<file path="src/rtl/switch_event_gen.sv">
// switch_event_gen: debounces a raw switch pin into press/release pulses and a clean level.
// Define SW_LONG_PRESS_EN to add the oSwLong held-press pulse.
module switch_event_gen #(
   parameter int DEBOUNCE_CYCLES = 1000000,
   parameter bit SW_ACTIVE_LOW   = 1'b1,
   parameter int LONG_CYCLES     = 50000000
) (
   input  logic iClk,
   input  logic iRst,
   input  logic iSwRaw,
   output logic oSwDown,
   output logic oSwUp,
`ifdef SW_LONG_PRESS_EN
   output logic oSwLong,
`endif
   output logic oSwLevel
);
   localparam int CW = $clog2(DEBOUNCE_CYCLES + 1);
   localparam logic [CW-1:0] CNT_LAST = CW'(DEBOUNCE_CYCLES - 1);
   localparam logic [CW-1:0] CNT_MAX  = CW'(DEBOUNCE_CYCLES);
   localparam logic REL = SW_ACTIVE_LOW;
   typedef enum logic [1:0] {S_UP, S_CHK_DN, S_DOWN, S_CHK_UP} state_t;
   state_t state_q, state_d;
   logic [CW-1:0] cnt_q, cnt_d, cnt_inc;
   logic sync1_q, sync2_q, sw_p;
   logic down_q, down_d, up_q, up_d, level_q, level_d;
   assign sw_p    = sync2_q ^ REL;
   assign cnt_inc = (cnt_q < CNT_MAX) ? cnt_q + CW'(1) : cnt_q;
   always_comb begin
      state_d = state_q;
      cnt_d   = cnt_q;
      down_d  = 1'b0;
      up_d    = 1'b0;
      level_d = level_q;
      case (state_q)
         S_UP: begin
            state_d = sw_p ? S_CHK_DN : S_UP;
            cnt_d   = sw_p ? CW'(1) : '0;
         end
         S_CHK_DN:
            if (!sw_p) begin
               state_d = S_UP;
               cnt_d   = '0;
            end else if (cnt_q == CNT_LAST) begin
               state_d = S_DOWN;
               cnt_d   = '0;
               level_d = 1'b1;
               down_d  = 1'b1;
            end else
               cnt_d = cnt_inc;
         S_DOWN: begin
            state_d = sw_p ? S_DOWN : S_CHK_UP;
            cnt_d   = sw_p ? '0 : CW'(1);
         end
         S_CHK_UP:
            if (sw_p) begin
               state_d = S_DOWN;
               cnt_d   = '0;
            end else if (cnt_q == CNT_LAST) begin
               state_d = S_UP;
               cnt_d   = '0;
               level_d = 1'b0;
               up_d    = 1'b1;
            end else
               cnt_d = cnt_inc;
      endcase
   end
   always_ff @(posedge iClk) begin
      if (iRst) begin
         sync1_q <= REL;
         sync2_q <= REL;
         state_q <= S_UP;
         cnt_q   <= '0;
         down_q  <= 1'b0;
         up_q    <= 1'b0;
         level_q <= 1'b0;
      end else begin
         sync1_q <= iSwRaw;
         sync2_q <= sync1_q;
         state_q <= state_d;
         cnt_q   <= cnt_d;
         down_q  <= down_d;
         up_q    <= up_d;
         level_q <= level_d;
      end
   end
   assign oSwDown  = down_q;
   assign oSwUp    = up_q;
   assign oSwLevel = level_q;
`ifdef SW_LONG_PRESS_EN
   localparam int HW = $clog2(LONG_CYCLES + 1);
   localparam logic [HW-1:0] HOLD_LAST = HW'(LONG_CYCLES - 1);
   localparam logic [HW-1:0] HOLD_MAX  = HW'(LONG_CYCLES);
   logic [HW-1:0] hold_q, hold_d;
   logic long_q, long_d, holding;
   // Bounces back from S_CHK_UP keep counting; only a fresh press clears the hold time.
   always_comb begin
      holding = (state_q == S_DOWN) || (state_q == S_CHK_UP);
      hold_d  = (state_q == S_CHK_DN && state_d == S_DOWN) ? '0 :
                (holding && hold_q < HOLD_MAX) ? hold_q + HW'(1) : hold_q;
      long_d  = holding && hold_q == HOLD_LAST && state_d != S_UP;
   end
   always_ff @(posedge iClk) begin
      if (iRst) begin
         hold_q <= '0;
         long_q <= 1'b0;
      end else begin
         hold_q <= hold_d;
         long_q <= long_d;
      end
   end
   assign oSwLong = long_q;
`endif
endmodule

</file>
<file path="config.mk">
export PLATFORM = ihp-sg13g2
export DESIGN_NAME = switch_event_gen
export DESIGN_NICKNAME = d
export VERILOG_FILES = /design/src/rtl/switch_event_gen.sv
export SDC_FILE = /design/constraint.sdc
export NUM_CORES = 1
export LEC_CHECK = 0
export ABC_CLOCK_PERIOD_IN_PS = 1550
export BUFFER_PORTS_ARGS = -buffer_cell sg13g2_buf_2
export CORE_MARGIN = 25
export CORE_UTILIZATION = 60
export CTS_CLUSTER_SIZE = 8
export DETAILED_ROUTE_END_ITERATION = 6
export PLACE_DENSITY_LB_ADDON = 0.25
export SLEW_MARGIN = 20
export SYNTH_ARGS = -nofsm -noshare
export SYNTH_HDL_FRONTEND = slang
export SYNTH_SLANG_ARGS = --single-unit
</file>
<file path="constraint.sdc">
create_clock -name iClk -period 1.55 [get_ports iClk]
set_input_delay 0.31 -clock iClk [delete_from_list [all_inputs] [get_ports iClk]]
set_output_delay 0.31 -clock iClk [all_outputs]
set_load 0.05 [all_outputs]
</file>
==> summary.md, run 1 <==
| Metric | Value |
|---|---|
| Post-synth top area cell | dfrbpq_1 |
| Crit path max fanout | 7 |
| Peak Freq | 0.729 GHz |
| Max IR drop VDD | 0.00254 V |
| H-tree depth | 2 |
| CTS Root Cell | buf_2 |
| Top-count cell post-synth | dfrbpq_1 |
| Critical Path RT | 1.64 ns |
| First-pass GRT wire length | 6300 µm |
| Tap cells | 0 |
| Wire per inst | 20.0 µm |
| Tot Pwr | 1.16 mW |
| Routability cong. | 0.455 |
| Synth Area per Inst | 17.0 µm² |
| Synthesized cell area | 2580 µm² |
| FF+latch count, synth | 27 |
| Clk buf depth | 2 |
| Port bufs | 5 |
| Post-route setup TNS | 0 ns |
| CP Class | reg2reg |
| WL Metal3 | 1520 µm |
| RSZ-0062 raised after global routing | no |
| Ports | 6 |
| Grt ovf | 0 |
| Clock slew at reported path FFs | 0.08 ns |
| Synth warnings | 1 |
| Syn Inst Count | 152 |
| Vias per cell | 5.90 |
| Worst setup EP type | register |
| Worst setup SP type | register |
| Initial DRT Pass Iterations | 4 |
| # Post-CTS Setup Buffers | 0 |
| Synth cell types | 30 |
| Synth area leaders | dfrbpq_1 (51%), a21oi_1 (6.7%), o21ai_1 (4.2%) |
| Max-fanout violation count | 0 |
| Slew headroom | 0.870 |
| Worst-path cell chain | or4_1, nor2_1, a21o_1, buf_1, nand3_1, mux2_1 |
| Share of cells above drive strength 1 | 0.0885 |
| Top cell type's share of synthesized area | 0.512 |
| Filler Cell Count | 173 |
| Synth top cells by count | dfrbpq_1 (27), a21oi_1 (19), o21ai_1 (12) |
| # DRC | 0 |
| Final Critical Period | 1.37 ns |
| Gr usage total | 0.0399 |
| Vias after detailed routing | 1132 |
| Post-CTS Resized | 0 |
| Die W | 116 µm |
| Endpoints failing hold | 0 |
| WL Metal4 | 120 µm |
| Tcrit/Tclk final | 0.884 |
| Slew Limit Fails | 0 |
| Initial antenna violation count | 0 |
| Die H | 116 µm |
| WL Metal2 | 2190 µm |
| Largest stage delay, worst path | 0.24 ns |
| Worst hold path type | in2reg |
| Crit path arrival time | 1.46 ns |
| Worst-margin pin slew | 0.325 ns |
| Final WL | 3850 µm |
| CORE AREA | 3920 µm² |
| Initial Util | 0.659 |
| Vias in the first global route | 1100 |
| Num Clock Sinks | 27 |
| Largest net degree at the start of global routing | 9 |
| Layout Nets | 196 |
| Final setup viols | 0 |
| CTS tree | built |
| P per Cell Area | 402 nW/µm² |
| Inserted Clock Buffers | 5 |
| Max cap viols | 0 |
| Die area | 13400 µm² |
| Clock latency on the worst-skew pair | 0.21 ns |
| Synth-to-layout area growth | 11.9% |
| Max Clock Skew | 0.0153 ns |
| CTS Hold Buffers Added | 0 |
| Rows | 16 |
| Ant. Diodes | 0 |
| Status | completed |
| HPWL after DPL | 2890 µm |
| LEAKAGE | 76.9 nW |
| DR iter-0 viols | 113 |
| Top_reg_cell synth | dfrbpq_1 |
| Slowest cell on the critical path | dfrbpq_1 |
| Final ANT Viol Nets | 0 |
| Sequential cell area fraction in the yosys report | 0.512 |
==> power by group <==
part	internal, mW	switching [mW]
sequential	0.934	0.00250
combinational	0.00738	0.0182
clock	0.0669	0.134
total	1.01	0.154
==> per-stage QoR <==
step,instance area (µm²),utilization,setup WS [ns],hold slack (ns),std cells
after floorplan,2770,-,0.295,0.266,178
after global placement,2840,0.725,0.248,0.273,186
after detailed placement,2840,0.725,0.228,0.282,186
after CTS,2890,0.738,0.177,0.242,192
after global routing,2890,0.738,0.0518,0.246,192
final,2890,0.738,0.179,0.253,192
==> critical path: cells and delay by family (launching register included) <==
family | cells | cell delay (ns)
AOI/OAI and AO/OA | 1 | 0.20
buffers and inverters | 1 | 0.19
DFF | 1 | 0.24
muxes | 1 | 0.15
and+or+nand+nor | 3 | 0.46
==> area by class of cell <==
cell class	count	area [µm²]	area share
sequential	27	1320	0.458
clock inverter	1	5.44	0.00188
tie	27	196	0.0678
clock buffer	5	45.4	0.0157
inverter	8	43.5	0.0151
multi-input combinational	112	1180	0.408
timing repair buffer	12	98.0	0.0339
==> placed cells by master, fill, tap and decap left out <==
| master | count |
|---|---|
| a21o_1 | 4 |
| a21oi_1 | 19 |
| a21oi_2 | 1 |
| and2_1 | 7 |
| and3_1 | 3 |
| and3_2 | 1 |
| and4_1 | 1 |
| buf_1 | 6 |
| buf_2 | 11 |
| dfrbpq_1 | 27 |
| inv_1 | 9 |
| mux2_1 | 4 |
| nand2_1 | 8 |
| nand2b_1 | 1 |
| nand3_1 | 9 |
| nand3b_1 | 6 |
| nand4_1 | 6 |
| nor2_1 | 7 |
| nor2_2 | 1 |
| nor3_1 | 2 |
| nor4_1 | 1 |
| nor4_2 | 1 |
| o21ai_1 | 12 |
| or2_1 | 3 |
| or2_2 | 1 |
| or3_1 | 7 |
| or3_2 | 1 |
| or4_1 | 1 |
| tiehi | 27 |
| xnor2_1 | 3 |
| xor2_1 | 2 |
==> final timing paths <==
check / startpoint / to / slack (ns) / depth (start not counted)
max: cnt_q[10] / cnt_q[5] / 0.18 / 6
min: iRst / oSwLevel / 0.25 / 2
max reg2reg: cnt_q[10] / cnt_q[5] / 0.18 / 6
min reg2reg: sync1_q / sync2_q / 0.30 / 1
==> metal layers <==
layer   GRT usage  share of wire  vias to the layer above
Metal2      0.107           0.57                      500
Metal4    0.00237          0.031                        2
Metal5          0         0.0034                        -
Metal1          -              -                      611
Metal3     0.0569           0.40                       19
==> logic make-up (layout without fill, tap and decap cells) <==
| group | Yosys count | in the layout | synth area share |
|---|---|---|---|
| XOR/XNOR | 5 | 5 | 0.0281 |
| other | 1 | 27 | 0.00281 |
| multiplexers | 4 | 4 | 0.0281 |
| buffers and inverters | 12 | 26 | 0.0281 |
| AO/OA/AOI/OAI | 36 | 36 | 0.134 |
| AND/OR/NAND/NOR | 67 | 67 | 0.266 |
| flip-flops | 27 | 27 | 0.512 |
==> flip-flops by register name, indices dropped and copies added, names as in the netlist <==
register	cells
cnt_q	20
oSwDown	1
oSwLevel	1
oSwUp	1
state_q	2
sync1_q	1
sync2_q	1
(Power assumes the default switching activity.)
==> run 2, diff against run 1 <==
- ABC_AREA: default -> 1
- CORE_UTILIZATION: 60 -> 59
==> summary.md, run 2 <==
| Metric | Value |
|---|---|
| Final ANT Viol Nets | 0 |
| Post-synth top area cell | dfrbpq_1 |
| Max reg flops | 20 |
| Clk buf depth | 2 |
| Max IR drop VDD | 0.00613 V |
| Clock latency on the worst-skew pair | 0.20 ns |
| Num Clock Sinks | 27 |
| Vias in the first global route | 1121 |
| Routability cong. | 0.443 |
| Post-route setup TNS | 0 ns |
| CORE AREA | 3860 µm² |
| RSZ-0062 raised after global routing | no |
| Tcrit/Tclk final | 0.811 |
| CTS tree | built |
| Combinational share of power | 0.014 |
| First-pass GRT wire length | 6260 µm |
| Synth top cells by count | dfrbpq_1 (27), nand2_1 (25), inv_1 (24) |
| Crit path max fanout | 5 |
| Flop pwr share | 0.810 |
| Most frequent cells in the layout | dfrbpq_1 (27), tiehi (27), inv_1 (25), nand2_1 (25), nor2_1 (20) |
| Largest stage delay, worst path | 0.22 ns |
| # Post-CTS Setup Buffers | 0 |
| Synth cell types | 22 |
| Initial antenna violation count | 0 |
| Worst hold path type | in2reg |
| Endpoints failing hold | 0 |
| Layout Nets | 203 |
| Top-count cell post-synth | dfrbpq_1 |
| Grt ovf | 0 |
| Setup crit start | cnt_q[3] |
| Rows | 16 |
| Slew headroom | 0.921 |
| H-tree depth | 2 |
| Syn Inst Count | 162 |
| Max cap viols | 0 |
| Die W | 115 µm |
| P per Cell Area | 420 nW/µm² |
| Clock slew at reported path FFs | 0.08 ns |
| CP Class | reg2reg |
| Cell repeated most along the worst path | nand2_1 |
| Worst-path cell chain | nand2_1, inv_1, nand4_1, nor2_2, nand2_1, inv_1, nand2_1, nand2_1, nand2_1, a21oi_1 |
| Slowest cell on the critical path | dfrbpq_1 |
| Tap cells | 0 |
| Vias per cell | 5.61 |
| Top_reg_cell synth | dfrbpq_1 |
| Synth warnings | 1 |
| Largest net degree at the start of global routing | 8 |
| Crit path arrival time | 1.34 ns |
| Status | completed |
| Gr usage total | 0.0438 |
| Max Clock Skew | 0.00640 ns |
| HPWL after DPL | 2950 µm |
| Ant. Diodes | 0 |
| Die H | 115 µm |
| Peak Freq | 0.796 GHz |
| Internal Power | 1.00 mW |
| Biggest register | cnt_q |
| Initial DRT Pass Iterations | 4 |
| Worst setup EP type | register |
| Clock group share of total power | 0.176 |
| Share of cells above drive strength 1 | 0.106 |
| Final Critical Period | 1.26 ns |
| Sequential cell area fraction in the yosys report | 0.536 |
| Final setup viols | 0 |
| Worst setup SP type | register |
| Top cell type's share of synthesized area | 0.536 |
| CTS Root Cell | buf_2 |
| Tot Pwr | 1.15 mW |
| LEAKAGE | 77.0 nW |
| Crit Reg-Reg Startpoint | cnt_q[3] |
| DR iter-0 viols | 103 |
| Vias after detailed routing | 1117 |
| Synthesized cell area | 2470 µm² |
| Critical Path RT | 1.63 ns |
| Inserted Clock Buffers | 5 |
| Die area | 13200 µm² |
| FF+latch count, synth | 27 |
| Worst-margin pin slew | 0.197 ns |
| Post-CTS Resized | 0 |
| Synth-to-layout area growth | 10.9% |
| NetSw | 149 µW |
| Synth Area per Inst | 15.2 µm² |
| Initial Util | 0.640 |
| Wire per inst | 18.5 µm |
| Slew Limit Fails | 0 |
| Port bufs | 5 |
| Max-fanout violation count | 0 |
| # DRC | 0 |
| Sw Share | 0.130 |
| Synth area leaders | dfrbpq_1 (54%), nand2_1 (7.3%), nor2_1 (5.9%) |
| CTS Hold Buffers Added | 0 |
| Filler Cell Count | 193 |
| Ports | 6 |
| Top Registers | cnt_q x20, state_q x2 |
| Final WL | 3680 µm |
| Hold_sp | iRst |
## run 2: cell types whose count changed in the layout (fill, tap and decap cells not counted), sizes merged, moves of 7 or more
| cell | delta |
|---|---|
| inv | +16 |
| nor3 | +10 |
| and2 | -7 |
| o21ai | -9 |
| nor2 | +17 |
| nand2 | +21 |
| or3 | -8 |
## run 2: power groups by stage
stage	clock [mW]	combinational (mW)	sequential, mW
2_1_floorplan	0	0.0112	0.952
3_3_place_gp	0	0.0143	0.953
3_5_place_dp	0	0.0145	0.953
4_1_cts	0.213	0.0145	0.932
5_1_grt	0.235	0.0189	0.929
6_report	0.202	0.0163	0.932
## run 2: critical path, delay by kind of cell, from the launching register on
family	cells	cell delay, ns
buffers and inverters	2	0.13
AND/OR/NAND/NOR	7	0.70
flip-flops	1	0.22
AO/OA/AOI/OAI	1	0.07
## run 2: path summary, 6_finish.rpt
path	slack (ns)	depth (start not counted)	endpoint
min reg2reg	0.29	1	sync2_q
max	0.29	10	cnt_q[17]
min	0.25	2	oSwLevel
max reg2reg	0.29	10	cnt_q[17]
## run 2: final cells by class
class                   count  area [µm²]  share of cell area
inverters                  24         131              0.0477
repair buffers              6        52.6              0.0192
flip-flops and latches     27        1320               0.483
tie cells                  27         196              0.0716
multi-input cells         109         985               0.360
clock inverters             1        5.44             0.00199
clock buffers               5        45.4              0.0166
## run 2: per-layer routing
metal   vias up  wire [µm]  track usage  part of all wire
Metal1      589          -            -                 -
Metal2      488       1970        0.119              0.54
Metal3       40       1520       0.0630              0.41
Metal4        0        192     0.000369             0.052
Metal5        -          0            0                 0
## run 2: through the flow
stage | worst slack (ns) | instances | area (µm²) | util | hold WS [ns]
floorplan | 0.513 | 188 | 2660 | - | 0.253
CTS | 0.282 | 199 | 2740 | 0.709 | 0.234
global placement | 0.277 | 193 | 2690 | 0.696 | 0.264
global route | 0.139 | 199 | 2740 | 0.709 | 0.223
detailed placement | 0.277 | 193 | 2690 | 0.696 | 0.271
finish | 0.293 | 199 | 2740 | 0.709 | 0.248
## run 2: cell families after synthesis
| kind of cell | share of synthesized area |
|---|---|
| compound gates | 0.0683 |
| flops | 0.536 |
| xor+xnor | 0.0235 |
| other cells | 0.00294 |
| buf+inv | 0.0625 |
| simple gates | 0.307 |
==> run 3, diff against run 2 <==
- ABC_CLOCK_PERIOD_IN_PS: 1550 -> 1300
- clock period: 1.55 -> 1.3 ns (I/O delays scaled with it)
==> summary.md, run 3 (same netlist as run 2, synthesis figures left out) <==
| Metric | Value |
|---|---|
| Clock slew at reported path FFs | 0.08 ns |
| Worst-margin pin slew | 0.212 ns |
| Gr usage total | 0.0451 |
| Max reg flops | 20 |
| Vias per cell | 5.75 |
| CTS Hold Buffers Added | 0 |
| Max IR drop VDD | 0.00608 V |
| Clk buf depth | 2 |
| DR iter-0 viols | 80 |
| Final WL | 3930 µm |
| LEAKAGE | 74.8 nW |
| Rows | 16 |
| H-tree depth | 2 |
| Worst hold path type | in2reg |
| Vias after detailed routing | 1167 |
| Ant. Diodes | 0 |
| HPWL after DPL | 2990 µm |
| Final Critical Period | 1.25 ns |
| WL Metal4 | 305 µm |
| WL Metal2 | 2110 µm |
| Max-fanout violation count | 0 |
| Final setup viols | 0 |
| Num Clock Sinks | 27 |
| Initial antenna violation count | 0 |
| Final core occ | 0.726 |
| Max Clock Skew | 0.0142 ns |
| CP Class | reg2reg |
| CTS tree | built |
| Slew headroom | 0.916 |
| # DRC | 0 |
| Grt ovf | 0 |
| Port bufs | 5 |
| Worst setup EP type | register |
| Most frequent cells in the layout | tiehi (27), inv_1 (24), nand2_1 (24), dfrbpq_1 (24), nor2_1 (19) |
| Top Registers | cnt_q x20, state_q x2 |
| Inserted Clock Buffers | 5 |
| Crit path max fanout | 5 |
| First-pass GRT wire length | 6490 µm |
| Biggest register | cnt_q |
| Peak Freq | 0.800 GHz |
| Share of cells above drive strength 1 | 0.153 |
| Worst setup SP type | register |
| Ports | 6 |
| Routability cong. | 0.450 |
| Slew Limit Fails | 0 |
| CTS Root Cell | buf_2 |
| CORE AREA | 3860 µm² |
| Critical Path RT | 1.40 ns |
| Commonest non-fill, non-tap cell in the layout | tiehi |
| Die area | 13200 µm² |
| Tap cells | 0 |
| Clock latency on the worst-skew pair | 0.21 ns |
| P per Cell Area | 492 nW/µm² |
| Largest net degree at the start of global routing | 8 |
| Status | completed |
| Tcrit/Tclk final | 0.961 |
| Initial Util | 0.640 |
| Vias in the first global route | 1128 |
| Pre-CTS WS | 0.0460 ns |
| Die W | 115 µm |
| Final ANT Viol Nets | 0 |
| Initial DRT Pass Iterations | 4 |
| Crit path arrival time | 1.35 ns |
| Endpoints failing hold | 0 |
| Max cap viols | 0 |
| RSZ-0062 raised after global routing | yes |
| Die H | 115 µm |
| WL Metal3 | 1510 µm |
| Wire per inst | 19.4 µm |
| Setup ws final | 0.0506 ns |
| Synth-to-layout area growth | 13.5% |
| Layout Nets | 207 |
==> run 3: cell count changes in the layout (fill, tap and decap cells not counted), sizes merged <==
cell / delta
buf: +4
==> run 3: final cells by class <==
type	count	area, µm²
Clock buffer	5	45.4
Clock inverter	1	5.44
Fill cell	189	1060
Inverter	24	132
Multi-Input combinational cell	109	1010
Sequential cell	27	1330
Tie cell	27	196
Timing Repair Buffer	10	90.7
==> run 3: power breakdown <==
group / switching, mW / internal [mW]
clock: 0.170 / 0.0800
combinational: 0.0147 / 0.00440
sequential: 0.00234 / 1.11
==> run 3: repair_timing <==
action | CTS | global route
resized for setup | 0 | 9
setup buffers | 0 | 3
endpoints found under the setup margin | 0 | 12
==> run 3: path summary, 6_finish.rpt <==
check        startpoint         to  slack (ns)  depth (start not counted)
max            cnt_q[0]  cnt_q[14]        0.05                          9
min                iRst    oSwDown        0.19                          2
max reg2reg    cnt_q[0]  cnt_q[14]        0.05                          9
min reg2reg     sync1_q    sync2_q        0.29                          1
==> run 3: metrics by stage <==
| step | hold WS, ns | total power [mW] | TNS (ns) | instances | cell area (µm²) |
|---|---|---|---|---|---|
| detailed placement | 0.281 | 1.15 | 0 | 194 | 2690 |
| floorplan | 0.253 | 1.15 | 0 | 188 | 2660 |
| global placement | 0.263 | 1.15 | 0 | 194 | 2690 |
| finish | 0.189 | 1.38 | 0 | 203 | 2800 |
| global route | 0.160 | 1.42 | -0.0496 | 203 | 2800 |
| CTS | 0.180 | 1.38 | 0 | 200 | 2750 |
==> run 3: per-layer routing <==
metal,GRT usage,share of wire
Metal3,0.0664,0.38
Metal5,0,0
Metal4,0.00111,0.078
Metal2,0.119,0.54
==> run 3: critical path, cell delays in order (launching register included) <==
cell and delay, ns:
dfrbpq_1 0.22, nand2_1 0.10, inv_1 0.06, nand4_1 0.13, nor2_2 0.16, nand3_1 0.12, buf_4 0.11, nor3_2 0.10
nor2_1 0.07, nor2b_1 0.07
